<file path="src/rtl/fp_sub_seq.sv">
// Sequential IEEE-754 single-precision subtractor: Diff = A - B.
// The datapath handles one bit per cycle in ALIGN and NORM. Bits shifted out
// during alignment are dropped, so the result is truncated, not rounded.
module fp_sub_seq (
    input  logic        clk,
    input  logic        rst_n,
    input  logic        start,
    input  logic [31:0] A,
    input  logic [31:0] B,
    output logic [31:0] Diff,
    output logic        busy,
    output logic        done,
    output logic        overflow,
    output logic        underflow
);

    localparam logic [2:0] S_IDLE   = 3'd0;
    localparam logic [2:0] S_UNPACK = 3'd1;
    localparam logic [2:0] S_ALIGN  = 3'd2;
    localparam logic [2:0] S_ADD    = 3'd3;
    localparam logic [2:0] S_NORM   = 3'd4;
    localparam logic [2:0] S_DONE   = 3'd5;

    logic [2:0]  state_q, state_d;
    logic [31:0] a_q, a_d, b_q, b_d;
    logic        sign_l_q, sign_l_d, sign_s_q, sign_s_d;
    logic [7:0]  exp_q, exp_d;
    logic [23:0] sig_l_q, sig_l_d, sig_s_q, sig_s_d;
    logic [24:0] sum_q, sum_d;
    logic [4:0]  cnt_q, cnt_d;
    logic [31:0] diff_q, diff_d;
    logic        busy_q, busy_d, done_q, done_d;
    logic        ovf_q, ovf_d, unf_q, unf_d;

    // Operand decode used by UNPACK. Exponent field 0 is a denormal: the
    // hidden bit is 0 and the effective exponent is 1.
    logic [7:0]  exp_a_f, exp_b_f, eff_a, eff_b, gap;
    logic [23:0] sig_a, sig_b;
    logic        a_big;
    logic [4:0]  shift_amt;

    always_comb begin
        exp_a_f   = a_q[30:23];
        exp_b_f   = b_q[30:23];
        sig_a     = {|exp_a_f, a_q[22:0]};
        sig_b     = {|exp_b_f, b_q[22:0]};
        eff_a     = (exp_a_f == 8'd0) ? 8'd1 : exp_a_f;
        eff_b     = (exp_b_f == 8'd0) ? 8'd1 : exp_b_f;
        a_big     = {eff_a, sig_a} >= {eff_b, sig_b};
        gap       = a_big ? (eff_a - eff_b) : (eff_b - eff_a);
        // Beyond 25 shifts the 24-bit significand is already all zeros.
        shift_amt = (gap > 8'd25) ? 5'd25 : gap[4:0];
    end

    // Next-state and datapath logic for the whole operation sequence.
    always_comb begin
        state_d  = state_q;
        a_d      = a_q;
        b_d      = b_q;
        sign_l_d = sign_l_q;
        sign_s_d = sign_s_q;
        exp_d    = exp_q;
        sig_l_d  = sig_l_q;
        sig_s_d  = sig_s_q;
        sum_d    = sum_q;
        cnt_d    = cnt_q;
        diff_d   = diff_q;
        busy_d   = busy_q;
        done_d   = 1'b0;
        ovf_d    = ovf_q;
        unf_d    = unf_q;

        case (state_q)
            S_IDLE: begin
                if (start) begin
                    a_d     = A;
                    b_d     = B;
                    busy_d  = 1'b1;
                    state_d = S_UNPACK;
                end
            end

            S_UNPACK: begin
                if (exp_a_f == 8'hFF || exp_b_f == 8'hFF) begin
                    diff_d  = 32'h7FC0_0000;
                    ovf_d   = 1'b0;
                    unf_d   = 1'b0;
                    done_d  = 1'b1;
                    state_d = S_DONE;
                end else begin
                    // Subtraction is done as addition of -B.
                    if (a_big) begin
                        sign_l_d = a_q[31];
                        sign_s_d = ~b_q[31];
                        exp_d    = eff_a;
                        sig_l_d  = sig_a;
                        sig_s_d  = sig_b;
                    end else begin
                        sign_l_d = ~b_q[31];
                        sign_s_d = a_q[31];
                        exp_d    = eff_b;
                        sig_l_d  = sig_b;
                        sig_s_d  = sig_a;
                    end
                    cnt_d   = shift_amt;
                    state_d = (shift_amt == 5'd0) ? S_ADD : S_ALIGN;
                end
            end

            S_ALIGN: begin
                sig_s_d = sig_s_q >> 1;
                cnt_d   = cnt_q - 5'd1;
                if (cnt_q == 5'd1) begin
                    state_d = S_ADD;
                end
            end

            S_ADD: begin
                if (sign_l_q == sign_s_q) begin
                    sum_d = {1'b0, sig_l_q} + {1'b0, sig_s_q};
                end else begin
                    sum_d = {1'b0, sig_l_q} - {1'b0, sig_s_q};
                end
                state_d = S_NORM;
            end

            S_NORM: begin
                if (sum_q == 25'd0) begin
                    diff_d  = 32'h0000_0000;
                    ovf_d   = 1'b0;
                    unf_d   = 1'b0;
                    done_d  = 1'b1;
                    state_d = S_DONE;
                end else if (sum_q[24]) begin
                    sum_d = sum_q >> 1;
                    exp_d = exp_q + 8'd1;
                end else if (!sum_q[23] && exp_q > 8'd1) begin
                    sum_d = sum_q << 1;
                    exp_d = exp_q - 8'd1;
                end else begin
                    done_d  = 1'b1;
                    state_d = S_DONE;
                    if (exp_q == 8'hFF) begin
                        diff_d = {sign_l_q, 8'hFF, 23'd0};
                        ovf_d  = 1'b1;
                        unf_d  = 1'b0;
                    end else if (!sum_q[23]) begin
                        diff_d = {sign_l_q, 8'd0, sum_q[22:0]};
                        ovf_d  = 1'b0;
                        unf_d  = 1'b1;
                    end else begin
                        diff_d = {sign_l_q, exp_q, sum_q[22:0]};
                        ovf_d  = 1'b0;
                        unf_d  = 1'b0;
                    end
                end
            end

            S_DONE: begin
                busy_d  = 1'b0;
                state_d = S_IDLE;
            end

            default: begin
                busy_d  = 1'b0;
                state_d = S_IDLE;
            end
        endcase
    end

    // State and datapath registers with asynchronous active-low clear.
    always_ff @(posedge clk or negedge rst_n) begin
        if (!rst_n) begin
            state_q  <= S_IDLE;
            a_q      <= '0;
            b_q      <= '0;
            sign_l_q <= 1'b0;
            sign_s_q <= 1'b0;
            exp_q    <= '0;
            sig_l_q  <= '0;
            sig_s_q  <= '0;
            sum_q    <= '0;
            cnt_q    <= '0;
            diff_q   <= '0;
            busy_q   <= 1'b0;
            done_q   <= 1'b0;
            ovf_q    <= 1'b0;
            unf_q    <= 1'b0;
        end else begin
            state_q  <= state_d;
            a_q      <= a_d;
            b_q      <= b_d;
            sign_l_q <= sign_l_d;
            sign_s_q <= sign_s_d;
            exp_q    <= exp_d;
            sig_l_q  <= sig_l_d;
            sig_s_q  <= sig_s_d;
            sum_q    <= sum_d;
            cnt_q    <= cnt_d;
            diff_q   <= diff_d;
            busy_q   <= busy_d;
            done_q   <= done_d;
            ovf_q    <= ovf_d;
            unf_q    <= unf_d;
        end
    end

    assign Diff      = diff_q;
    assign busy      = busy_q;
    assign done      = done_q;
    assign overflow  = ovf_q;
    assign underflow = unf_q;

endmodule

</file>
<file path="config.mk">
export PLATFORM = ihp-sg13g2
export DESIGN_NAME = fp_sub_seq
export DESIGN_NICKNAME = d
export VERILOG_FILES = /design/src/rtl/fp_sub_seq.sv
export SDC_FILE = /design/constraint.sdc
export NUM_CORES = 1
export LEC_CHECK = 0
export ABC_AREA = 0
export BUFFER_PORTS_ARGS = -buffer_cell sg13g2_buf_2
export CAP_MARGIN = 20
export CORE_ASPECT_RATIO = 1.25
export CORE_MARGIN = 20
export CORE_UTILIZATION = 55
export CTS_CLUSTER_DIAMETER = 80
export CTS_CLUSTER_SIZE = 7
export DETAILED_ROUTE_END_ITERATION = 7
export GPL_TIMING_DRIVEN = 0
export HOLD_SLACK_MARGIN = 0.03
export MAX_ROUTING_LAYER = Metal4
export PLACE_DENSITY = 0.79
export SLEW_MARGIN = 5
export SYNTH_ARGS = -nofsm -noshare
export SYNTH_HDL_FRONTEND = slang
export SYNTH_SLANG_ARGS = --single-unit
</file>
<file path="constraint.sdc">
create_clock -name clk -period 2.46 [get_ports clk]
set_clock_uncertainty 0.15 [all_clocks]
set_input_delay 0.246 -clock clk [delete_from_list [all_inputs] [get_ports clk]]
set_output_delay 0.246 -clock clk [all_outputs]
set_load 0.02 [all_outputs]
</file>
==> results of run 1 <==
## worst max-delay path, cell delays in order (launching register included)
cell	delay (ns)
dfrbpq_1	0.27
nor2b_1	0.20
nor4_2	0.09
a221oi_1	0.26
nor2_1	0.12
o21ai_1	0.14
a21oi_1	0.12
or2_1	0.17
nor4_2	0.16
buf_8	0.13
o21ai_1	0.07
buf_2	0.12
buf_8	0.09
buf_16	0.07
buf_16	0.08
buf_16	0.07
buf_16	0.07
buf_16	0.07
buf_16	0.08
o21ai_1	0.15
inv_1	0.07
o21ai_1	0.13
## final cells by class
| cell class | count | area share |
|---|---|---|
| plain buffers | 120 | 0.0429 |
| clock inverters | 1 | 0.000181 |
| inverters | 80 | 0.0151 |
| multi-input cells | 1074 | 0.403 |
| flip-flops and latches | 191 | 0.312 |
| repair buffers | 432 | 0.177 |
| clock buffers | 49 | 0.0501 |
## kinds of logic (layout without fill, tap and decap cells)
group                  Yosys count  in the layout  synth area share
XOR/XNOR                        77             77            0.0496
buffers and inverters          214            682            0.0671
flip-flops                     191            191             0.416
multiplexers                   141            141             0.114
AO/OA/AOI/OAI                  362            362             0.165
AND/OR/NAND/NOR                494            494             0.190
## synthesized netlist by cell type
library cell / n / share of area
dfrbpq_1: 191 / 0.42
nand2_1: 153 / 0.049
o21ai_1: 149 / 0.060
mux2_1: 141 / 0.11
buf_1: 111 / 0.036
nor2_1: 95 / 0.031
a21oi_1: 89 / 0.036
inv_1: 80 / 0.019
a22oi_1: 59 / 0.028
xnor2_1: 54 / 0.035
nor2b_1: 44 / 0.018
a221oi_1: 43 / 0.028
nand2b_1: 37 / 0.015
nand3_1: 33 / 0.013
nor4_1: 27 / 0.013
nor3_1: 26 / 0.010
xor2_1: 23 / 0.015
a21o_1: 21 / 0.012
and2_1: 21 / 0.0085
nand4_1: 17 / 0.0082
buf_2: 15 / 0.0060
and3_1: 8 / 0.0045
nand3b_1: 7 / 0.0039
or2_1: 7 / 0.0028
or3_1: 7 / 0.0039
buf_4: 6 / 0.0039
nor3_2: 4 / 0.0029
or4_1: 4 / 0.0026
and4_1: 2 / 0.0013
buf_8: 2 / 0.0021
a21oi_2: 1 / 0.00064
nand2_2: 1 / 0.00048
nor4_2: 1 / 0.00097
## flip-flops by register name, indices dropped and copies added, names as in the netlist, 3 cells and up
register	flops
a_q	32
b_q	32
sum_q	25
exp_q	8
Diff	32
state_q	3
cnt_q	5
sig_l_q	24
sig_s_q	24
## stage by stage
step           area (um^2)  utilization  hold WS [ns]  setup WS, ns
2_1_floorplan        22600            -         0.122        -0.151
3_3_place_gp         23500        0.583         0.123        -0.747
3_5_place_dp         24300        0.604         0.125         -1.16
4_1_cts              29400        0.730         0.133        -0.276
6_report             30000        0.746         0.128        -0.593
5_1_grt              30000        0.746         0.147        -0.647
## worst max-delay path by stage
stage               start           to  cells after the start
6_report          a_q[14]  sig_s_q[12]                     21
5_1_grt           a_q[27]  sig_s_q[12]                     21
4_1_cts        sig_s_q[2]    sum_q[19]                     19
3_5_place_dp      a_q[30]   sig_l_q[5]                     18
3_3_place_gp      a_q[30]     exp_q[3]                     15
2_1_floorplan  sig_s_q[2]    sum_q[24]                     16
## metal layers
metal | GRT usage | routed length (um) | share of wire | vias up
Metal4 | 0.0225 | 9490 | 0.14 | 0
Metal1 | - | - | - | 6255
Metal5 | - | 0 | 0 | -
Metal2 | 0.357 | 31600 | 0.48 | 6631
Metal3 | 0.182 | 25100 | 0.38 | 1333
## what timing repair did
action / CTS / global route
hold buffers: 65 / 0
endpoints found under the setup margin: 81 / 99
gates resized for setup: 195 / 82
hold endpoints to repair: 65 / 0
setup buffers: 135 / 42
pin swaps: 78 / 48
==> impl_results.md, run 1 <==
* Core area at 40,300 um^2
* Rows at 59
* WL/cell at 34.0 um
* Internal reg-to-reg setup slack at -0.59 ns
* Fill count at 1,525
* Syn Nets at 1,546
* R2R cell count at 21
* Pins Over Slew Limit at 0
* Final hold viol count at 0
* Final TNS setup at -31.40 ns
* Tap cells at 0
* CP required at 2.54 ns
* Global route overflow at 0
* CP Launch Type: register
* Max-fanout violation count at 1
* CTS max path bufs at 3
* N_diodes at 0
* CTS H-tree depth at 5
* Worst Setup End Kind: register
* First-pass GRT wire length at 91,600 um
* Failing checks: max-fanout violations, negative setup slack
* Seq/Total Area, Yosys at 0.416
* Min-Delay Path Class: register to register
* Clock Sinks at 191
* Number of global-route vias before repair at 12,800
* Vias/cell at 7.30
* # setup viols final at 75
* Minimum clock period at 3.05 ns
* Max frequency at 328 MHz
* Via Count at 14,200
* Hold EP: Diff[18]
* Reg2reg end: sig_s_q[12]
* Reg clk slew, reported paths at 0.04 ns
* GPL Wtd Cong at 0.651
* Hold Path Stages at 2
* Register bit total from synthesis at 191
* Hold path startpoint: Diff[18]
* Mean Syn Cell Area at 15.2 um^2
* Worst-Margin Slew at 0.352 ns
* Most frequent cells in the layout: buf_1, dfrbpq_1, o21ai_1
* DRT iter0 DRCs at 1,553
* Area of the multi-input gates at 12,100 um^2
* Drc violations at 0
* DP HPWL at 38,100 um
* Yosys cell types at 33
* Die Y at 266 um
* Share of layout cells above drive strength 1 at 0.188
* Cell count after synthesis at 1,479
* Drt pass-1 iters at 5
* Synth warn at 1
* Non-Filler Instances at 1,947
* Worst path arrival time at 3.14 ns
* Clock root cell: buf_8
* TritonCTS clock tree: done
* Worst Slack Setup Final at -0.593 ns
* All-Layer GR Usage at 0.187
* Total Routed Length at 66,200 um
* Initial antenna violation count at 0
* Most common cell after layout, fill and taps aside: buf_1
* Inserted Clock Buffers at 49
* Remaining antenna violation count at 0
* Die ar. at 58,800 um^2
* Synthesis-to-layout area growth at 33.3%
* Max-Cap Viols at 0
* IO Port Bufs at 102
* Fin crit share at 1.24
* Placed instance count at 1,694
* Die width at 221 um
* Synth Cell Area at 22,500 um^2
* R2r startpoint: a_q[14]
* Register Area at 9370 um^2
* WS Path Type: register to register
* Initial core utilization at 0.559
* Final nets at 2,015
* Status: complete, but fails checks
* Max-slew headroom at the worst pin at 0.860
* Boundary pin count at 103
* RSZ-0062 raised after global routing: true
* Largest net degree at the start of global routing at 17
* Worst skew pair latency at 0.40 ns
* Crit-path max FO at 8
Power of run 1 is not shown: default switching activity piles up to over one toggle a cycle in this logic, so the estimate is an artifact.
==> run 2: changes to the inputs <==
Settings changed: CORE_UTILIZATION 55 to 40, PLACE_DENSITY 0.79 to default.
==> run 2 against run 1 <==
The run still ends with max-fanout violations, negative setup slack unresolved. Register-to-register slack better by 0.14 ns. Flip-flop and latch count did not move. Clock-buffer cell count stayed put. Non-clock buffer count is 27 lower. Die area up 31%. Critical path type unchanged.
==> impl_results.md, run 2 (synthesis gave the netlist of run 1 again) <==
* CTS H-tree depth at 5
* Crit-path max FO at 8
* Worst-Margin Slew at 0.382 ns
* Global route overflow at 0
* Hold_ws at 0.128 ns
* Crit. Startpoint: sig_s_q[2]
* DP HPWL at 39,600 um
* Max frequency at 343 MHz
* Final hold viol count at 0
* Hold EP: Diff[7]
* Synthesis-to-layout area growth at 30.4%
* WL/cell at 28.4 um
* Most frequent cells in the layout: buf_1, dfrbpq_1, o21ai_1
* WS Path Type: register to register
* CTS max path bufs at 3
* Most common cell after layout, fill and taps aside: buf_1
* Final nets at 1,988
* GPL Wtd Cong at 0.632
* Internal reg-to-reg setup slack at -0.46 ns
* Drc violations at 0
* Worst Setup End Kind: register
* Max-slew headroom at the worst pin at 0.848
* Status: complete, but fails checks
* DRT iter0 DRCs at 747
* First-pass GRT wire length at 81,200 um
* N_diodes at 0
* RSZ-0062 raised after global routing: true
* Max-Cap Viols at 0
* Non-Filler Instances at 1,920
* R2R cell count at 19
* Inserted Clock Buffers at 49
* Pins Over Slew Limit at 0
* All-Layer GR Usage at 0.123
* Vias/cell at 6.43
* Die ar. at 77,000 um^2
* Minimum clock period at 2.92 ns
* Clock root cell: buf_8
* Min-Delay Path Class: register to register
* R2r startpoint: sig_s_q[2]
* Clock Sinks at 191
* Fin crit share at 1.19
* Via Count at 12,300
* Reg2reg end: sum_q[24]
* Tap cells at 0
* Total Routed Length at 54,600 um
* Worst skew pair latency at 0.38 ns
* Die Y at 305 um
* Hold Path Stages at 2
* Fill count at 3,003
* TritonCTS clock tree: done
* Core area at 55,200 um^2
* Worst path arrival time at 3.01 ns
* # setup viols final at 74
* Drt pass-1 iters at 4
* Die width at 252 um
* Initial antenna violation count at 0
* Rows at 69
* Largest net degree at the start of global routing at 17
* Reg clk slew, reported paths at 0.03 ns
* Worst Slack Setup Final at -0.458 ns
* Initial core utilization at 0.408
* Remaining antenna violation count at 0
* IO Port Bufs at 102
* Placed instance count at 1,694
* Share of layout cells above drive strength 1 at 0.176
* Hold path startpoint: Diff[7]
* CP Launch Type: register
* Boundary pin count at 103
* Number of global-route vias before repair at 12,000
* CP required at 2.55 ns
* Max-fanout violation count at 1
* Failing checks: max-fanout violations, negative setup slack
-- run 2: worst max path at each step --
| stage | endpoint | slack [ns] |
|---|---|---|
| after detailed placement | sig_s_q[3] | -1.16 |
| after floorplan | sum_q[24] | -0.15 |
| after global placement | exp_q[3] | -0.80 |
| after CTS | sum_q[24] | -0.29 |
| final | sum_q[24] | -0.46 |
| after global routing | sum_q[24] | -0.68 |
-- run 2: worst max-delay path, cell delays in order, from the launching register on --
cell      delay (ns)
dfrbpq_2        0.19
buf_8           0.07
nor3_2          0.03
buf_2           0.10
buf_8           0.09
buf_16          0.07
o21ai_1         0.09
nand4_1         0.18
a221oi_1        0.22
nand3b_1        0.16
a221oi_1        0.10
buf_2           0.11
o21ai_1         0.13
nand4_1         0.21
o21ai_1         0.18
nand2b_1        0.12
a22oi_1         0.09
a22oi_1         0.16
mux2_1          0.20
a221oi_1        0.13
-- run 2: final cells by class --
cell class	count	area, um^2	area share
buffer	121	1310	0.0445
clock buffer	49	1500	0.0512
clock inverter	1	5.44	0.000185
inverter	80	450	0.0153
multi-input combinational	1074	12100	0.411
sequential	191	9370	0.319
timing repair buffer	404	4660	0.159
-- run 2: stage by stage --
stage | setup TNS (ns) | instance area (um^2) | utilization | worst slack, ns
after floorplan | -0.167 | 22600 | - | -0.151
after global placement | -128.94 | 23500 | 0.425 | -0.799
after detailed placement | -58.65 | 24300 | 0.440 | -1.16
after CTS | -3.12 | 28400 | 0.514 | -0.286
after global routing | -28.25 | 29400 | 0.532 | -0.682
final | -15.41 | 29400 | 0.532 | -0.458
-- run 2: metal layers --
metal   part of all wire  wire length [um]  global-route usage  vias up
Metal5                 0                 0                   -        -
Metal3              0.42             22900               0.135      525
Metal1                 -                 -                   -     6200
Metal2              0.51             27900               0.225     5624
Metal4             0.069              3770             0.00661        0
-- run 2: what timing repair did --
action | 4_1_cts | 5_1_grt
pin swaps | 64 | 61
endpoints found under the setup margin | 82 | 96
hold endpoints to repair | 65 | 0
hold buffers | 65 | 0
gates resized for setup | 145 | 102
setup buffers | 110 | 36
Power of run 2 is left out for the same reason.
==> run 3: changes to the inputs <==
Settings changed: ABC_AREA 0 to 1, GPL_TIMING_DRIVEN 0 to default.
==> run 3 against run 2 <==
The run still ends with max-fanout violations, negative setup slack unresolved. Hold slack gained 0.0048 ns. Final cell count increased by 6.9%. Setup slack worse by 0.21 ns. Flip-flop and latch count unchanged. Via count fell by 6.1%. Final area shrank 7.3%. Register-to-register slack lost 0.21 ns. Fmax fell by 6.7%.
==> impl_results.md, run 3 <==
* All-Layer GR Usage at 0.110
* Most numerous cell in the Yosys netlist: inv_1
* Max-Cap Viols at 0
* # setup viols final at 52
* Crit-path max FO at 7
* DP HPWL at 32,300 um
* Top_reg_cell synth: dfrbpq_1
* Register bit total from synthesis at 191
* Boundary pin count at 103
* Die Y at 292 um
* WL Metal2 at 22,300 um
* Yosys cell types at 29
* Routed Metal3 length at 19,500 um
* Vias/cell at 5.65
* IO Port Bufs at 102
* Metal4 wire len at 1450 um
* Top Metal Used: Metal4
* CP Launch Type: register
* First-pass GRT wire length at 69,100 um
* Max-fanout violation count at 1
* Syn Nets at 1,564
* Rows at 66
* Core area at 50,300 um^2
* Die width at 242 um
* Final hold viol count at 0
* Initial antenna violation count at 0
* Failing checks: max-fanout violations, negative setup slack
* Initial core utilization at 0.405
* Hold_ws at 0.133 ns
* WL/cell at 21.1 um
* Max frequency at 320 MHz
* Placed instance count at 1,838
* Share of layout cells above drive strength 1 at 0.137
* TritonCTS clock tree: done
* Crit path max-delay family: buffers and inverters
* Final nets at 2,119
* Cell count after synthesis at 1,497
* Synth area leader: dfrbpq_1
* CP required at 2.56 ns
* Clock root cell: buf_8
* Largest stage delay, worst path at 0.19 ns
* Synth top cells by count: inv_1, nor2_1, a21oi_1, dfrbpq_1, o21ai_1
* Global route overflow at 0
* Min-Delay Path Class: register to register
* Inserted Clock Buffers at 49
* Yosys top cell area share at 0.460
* N_diodes at 0
* Via Count at 11,600
* Die ar. at 70,700 um^2
* Remaining antenna violation count at 0
* Synthesis-to-layout area growth at 33.7%
* Minimum clock period at 3.13 ns
* CP Buf/Inv Count at 28
* GPL Wtd Cong at 0.629
* Top cells by area, synth: dfrbpq_1, a21oi_1, nor2_1
* Final TNS setup at -6.65 ns
* CTS H-tree depth at 5
* Clock Sinks at 191
* Largest net degree at the start of global routing at 17
* Most frequent cells in the layout: buf_1, inv_1, nor2_1
* Worst Setup End Kind: register
* Pins Over Slew Limit at 0
* WS Path Type: register to register
* RSZ-0062 raised after global routing: true
* CTS max path bufs at 3
* Non-Filler Instances at 2,052
* Fin crit share at 1.27
* Worst skew pair latency at 0.38 ns
* Seq/Total Area, Yosys at 0.460
* Tap cells at 0
* Most used cell, CP: buf_1
* Mean Syn Cell Area at 13.6 um^2
* Worst-Margin Slew at 0.428 ns
* Total Routed Length at 43,300 um
* Status: complete, but fails checks
* Reg clk slew, reported paths at 0.03 ns
* Number of global-route vias before repair at 11,800
* Synth warn at 1
* Drc violations at 0
* Synth Cell Area at 20,400 um^2
* DRT iter0 DRCs at 599
* Most common cell after layout, fill and taps aside: buf_1
* Worst Slack Setup Final at -0.668 ns
* Slowest stage cell, crit path: dfrbpq_2
* Worst path arrival time at 3.23 ns
* Max-slew headroom at the worst pin at 0.829
* Drt pass-1 iters at 5
==> run 3: cells by family (layout without fill, tap and decap cells) <==
group                  after synthesis  count (layout)  synth area share
AND/OR/NAND/NOR                    486             486             0.194
buffers and inverters              310             865            0.0913
flip-flops                         191             191             0.460
AO/OA/AOI/OAI                      461             461             0.219
multiplexers                         8               8           0.00713
XOR/XNOR                            41              41            0.0292
==> run 3: worst min-delay path, cell delays in order, from the launching register on <==
cell      delay [ns]
dfrbpq_1        0.17
inv_1           0.03
a21oi_1         0.05
==> run 3: area by class of cell <==
cell class / count / area (um^2)
clock buffer: 50 / 1510
multi-input combinational: 996 / 9380
fill: 2804 / 23100
inverter: 238 / 1310
sequential: 191 / 9360
timing repair buffer: 576 / 5660
clock inverter: 1 / 5.44
==> run 3: through the flow <==
step                      utilization  worst slack (ns)  area, um^2
after floorplan                     -            -0.263       20400
final                           0.541            -0.668       27200
after detailed placement        0.459            -0.343       23100
after global routing            0.541            -0.898       27200
after global placement          0.459            -0.297       23100
after CTS                       0.534            -0.345       26900
==> run 3: per-layer routing <==
metal	up-vias	GRT usage
Metal3	248	0.131
Metal1	6265	-
Metal4	0	0.00234
Metal5	-	-
Metal2	5085	0.192
==> run 3: repair_timing <==
action,CTS,global route
resized for setup,69,53
setup buffers,91,67
endpoints found under the setup margin,68,76
pin swaps,33,46
hold buffers,65,0
cloned,0,0
hold endpoints to repair,65,0
==> run 3: worst paths after layout <==
check / startpoint / endpoint / slack, ns / cells after the start
hold reg to reg: Diff[4] / Diff[4] / 0.13 / 2
max in group asynchronous: rst_n / b_q[30] / 1.43 / 4
setup reg to reg: sign_s_q / sum_q[4] / -0.67 / 35
setup / recovery: sign_s_q / sum_q[4] / -0.67 / 35
min in group asynchronous: rst_n / underflow / 0.20 / 2
hold / removal: Diff[4] / Diff[4] / 0.13 / 2
Power of run 3 is left out for the same reason.
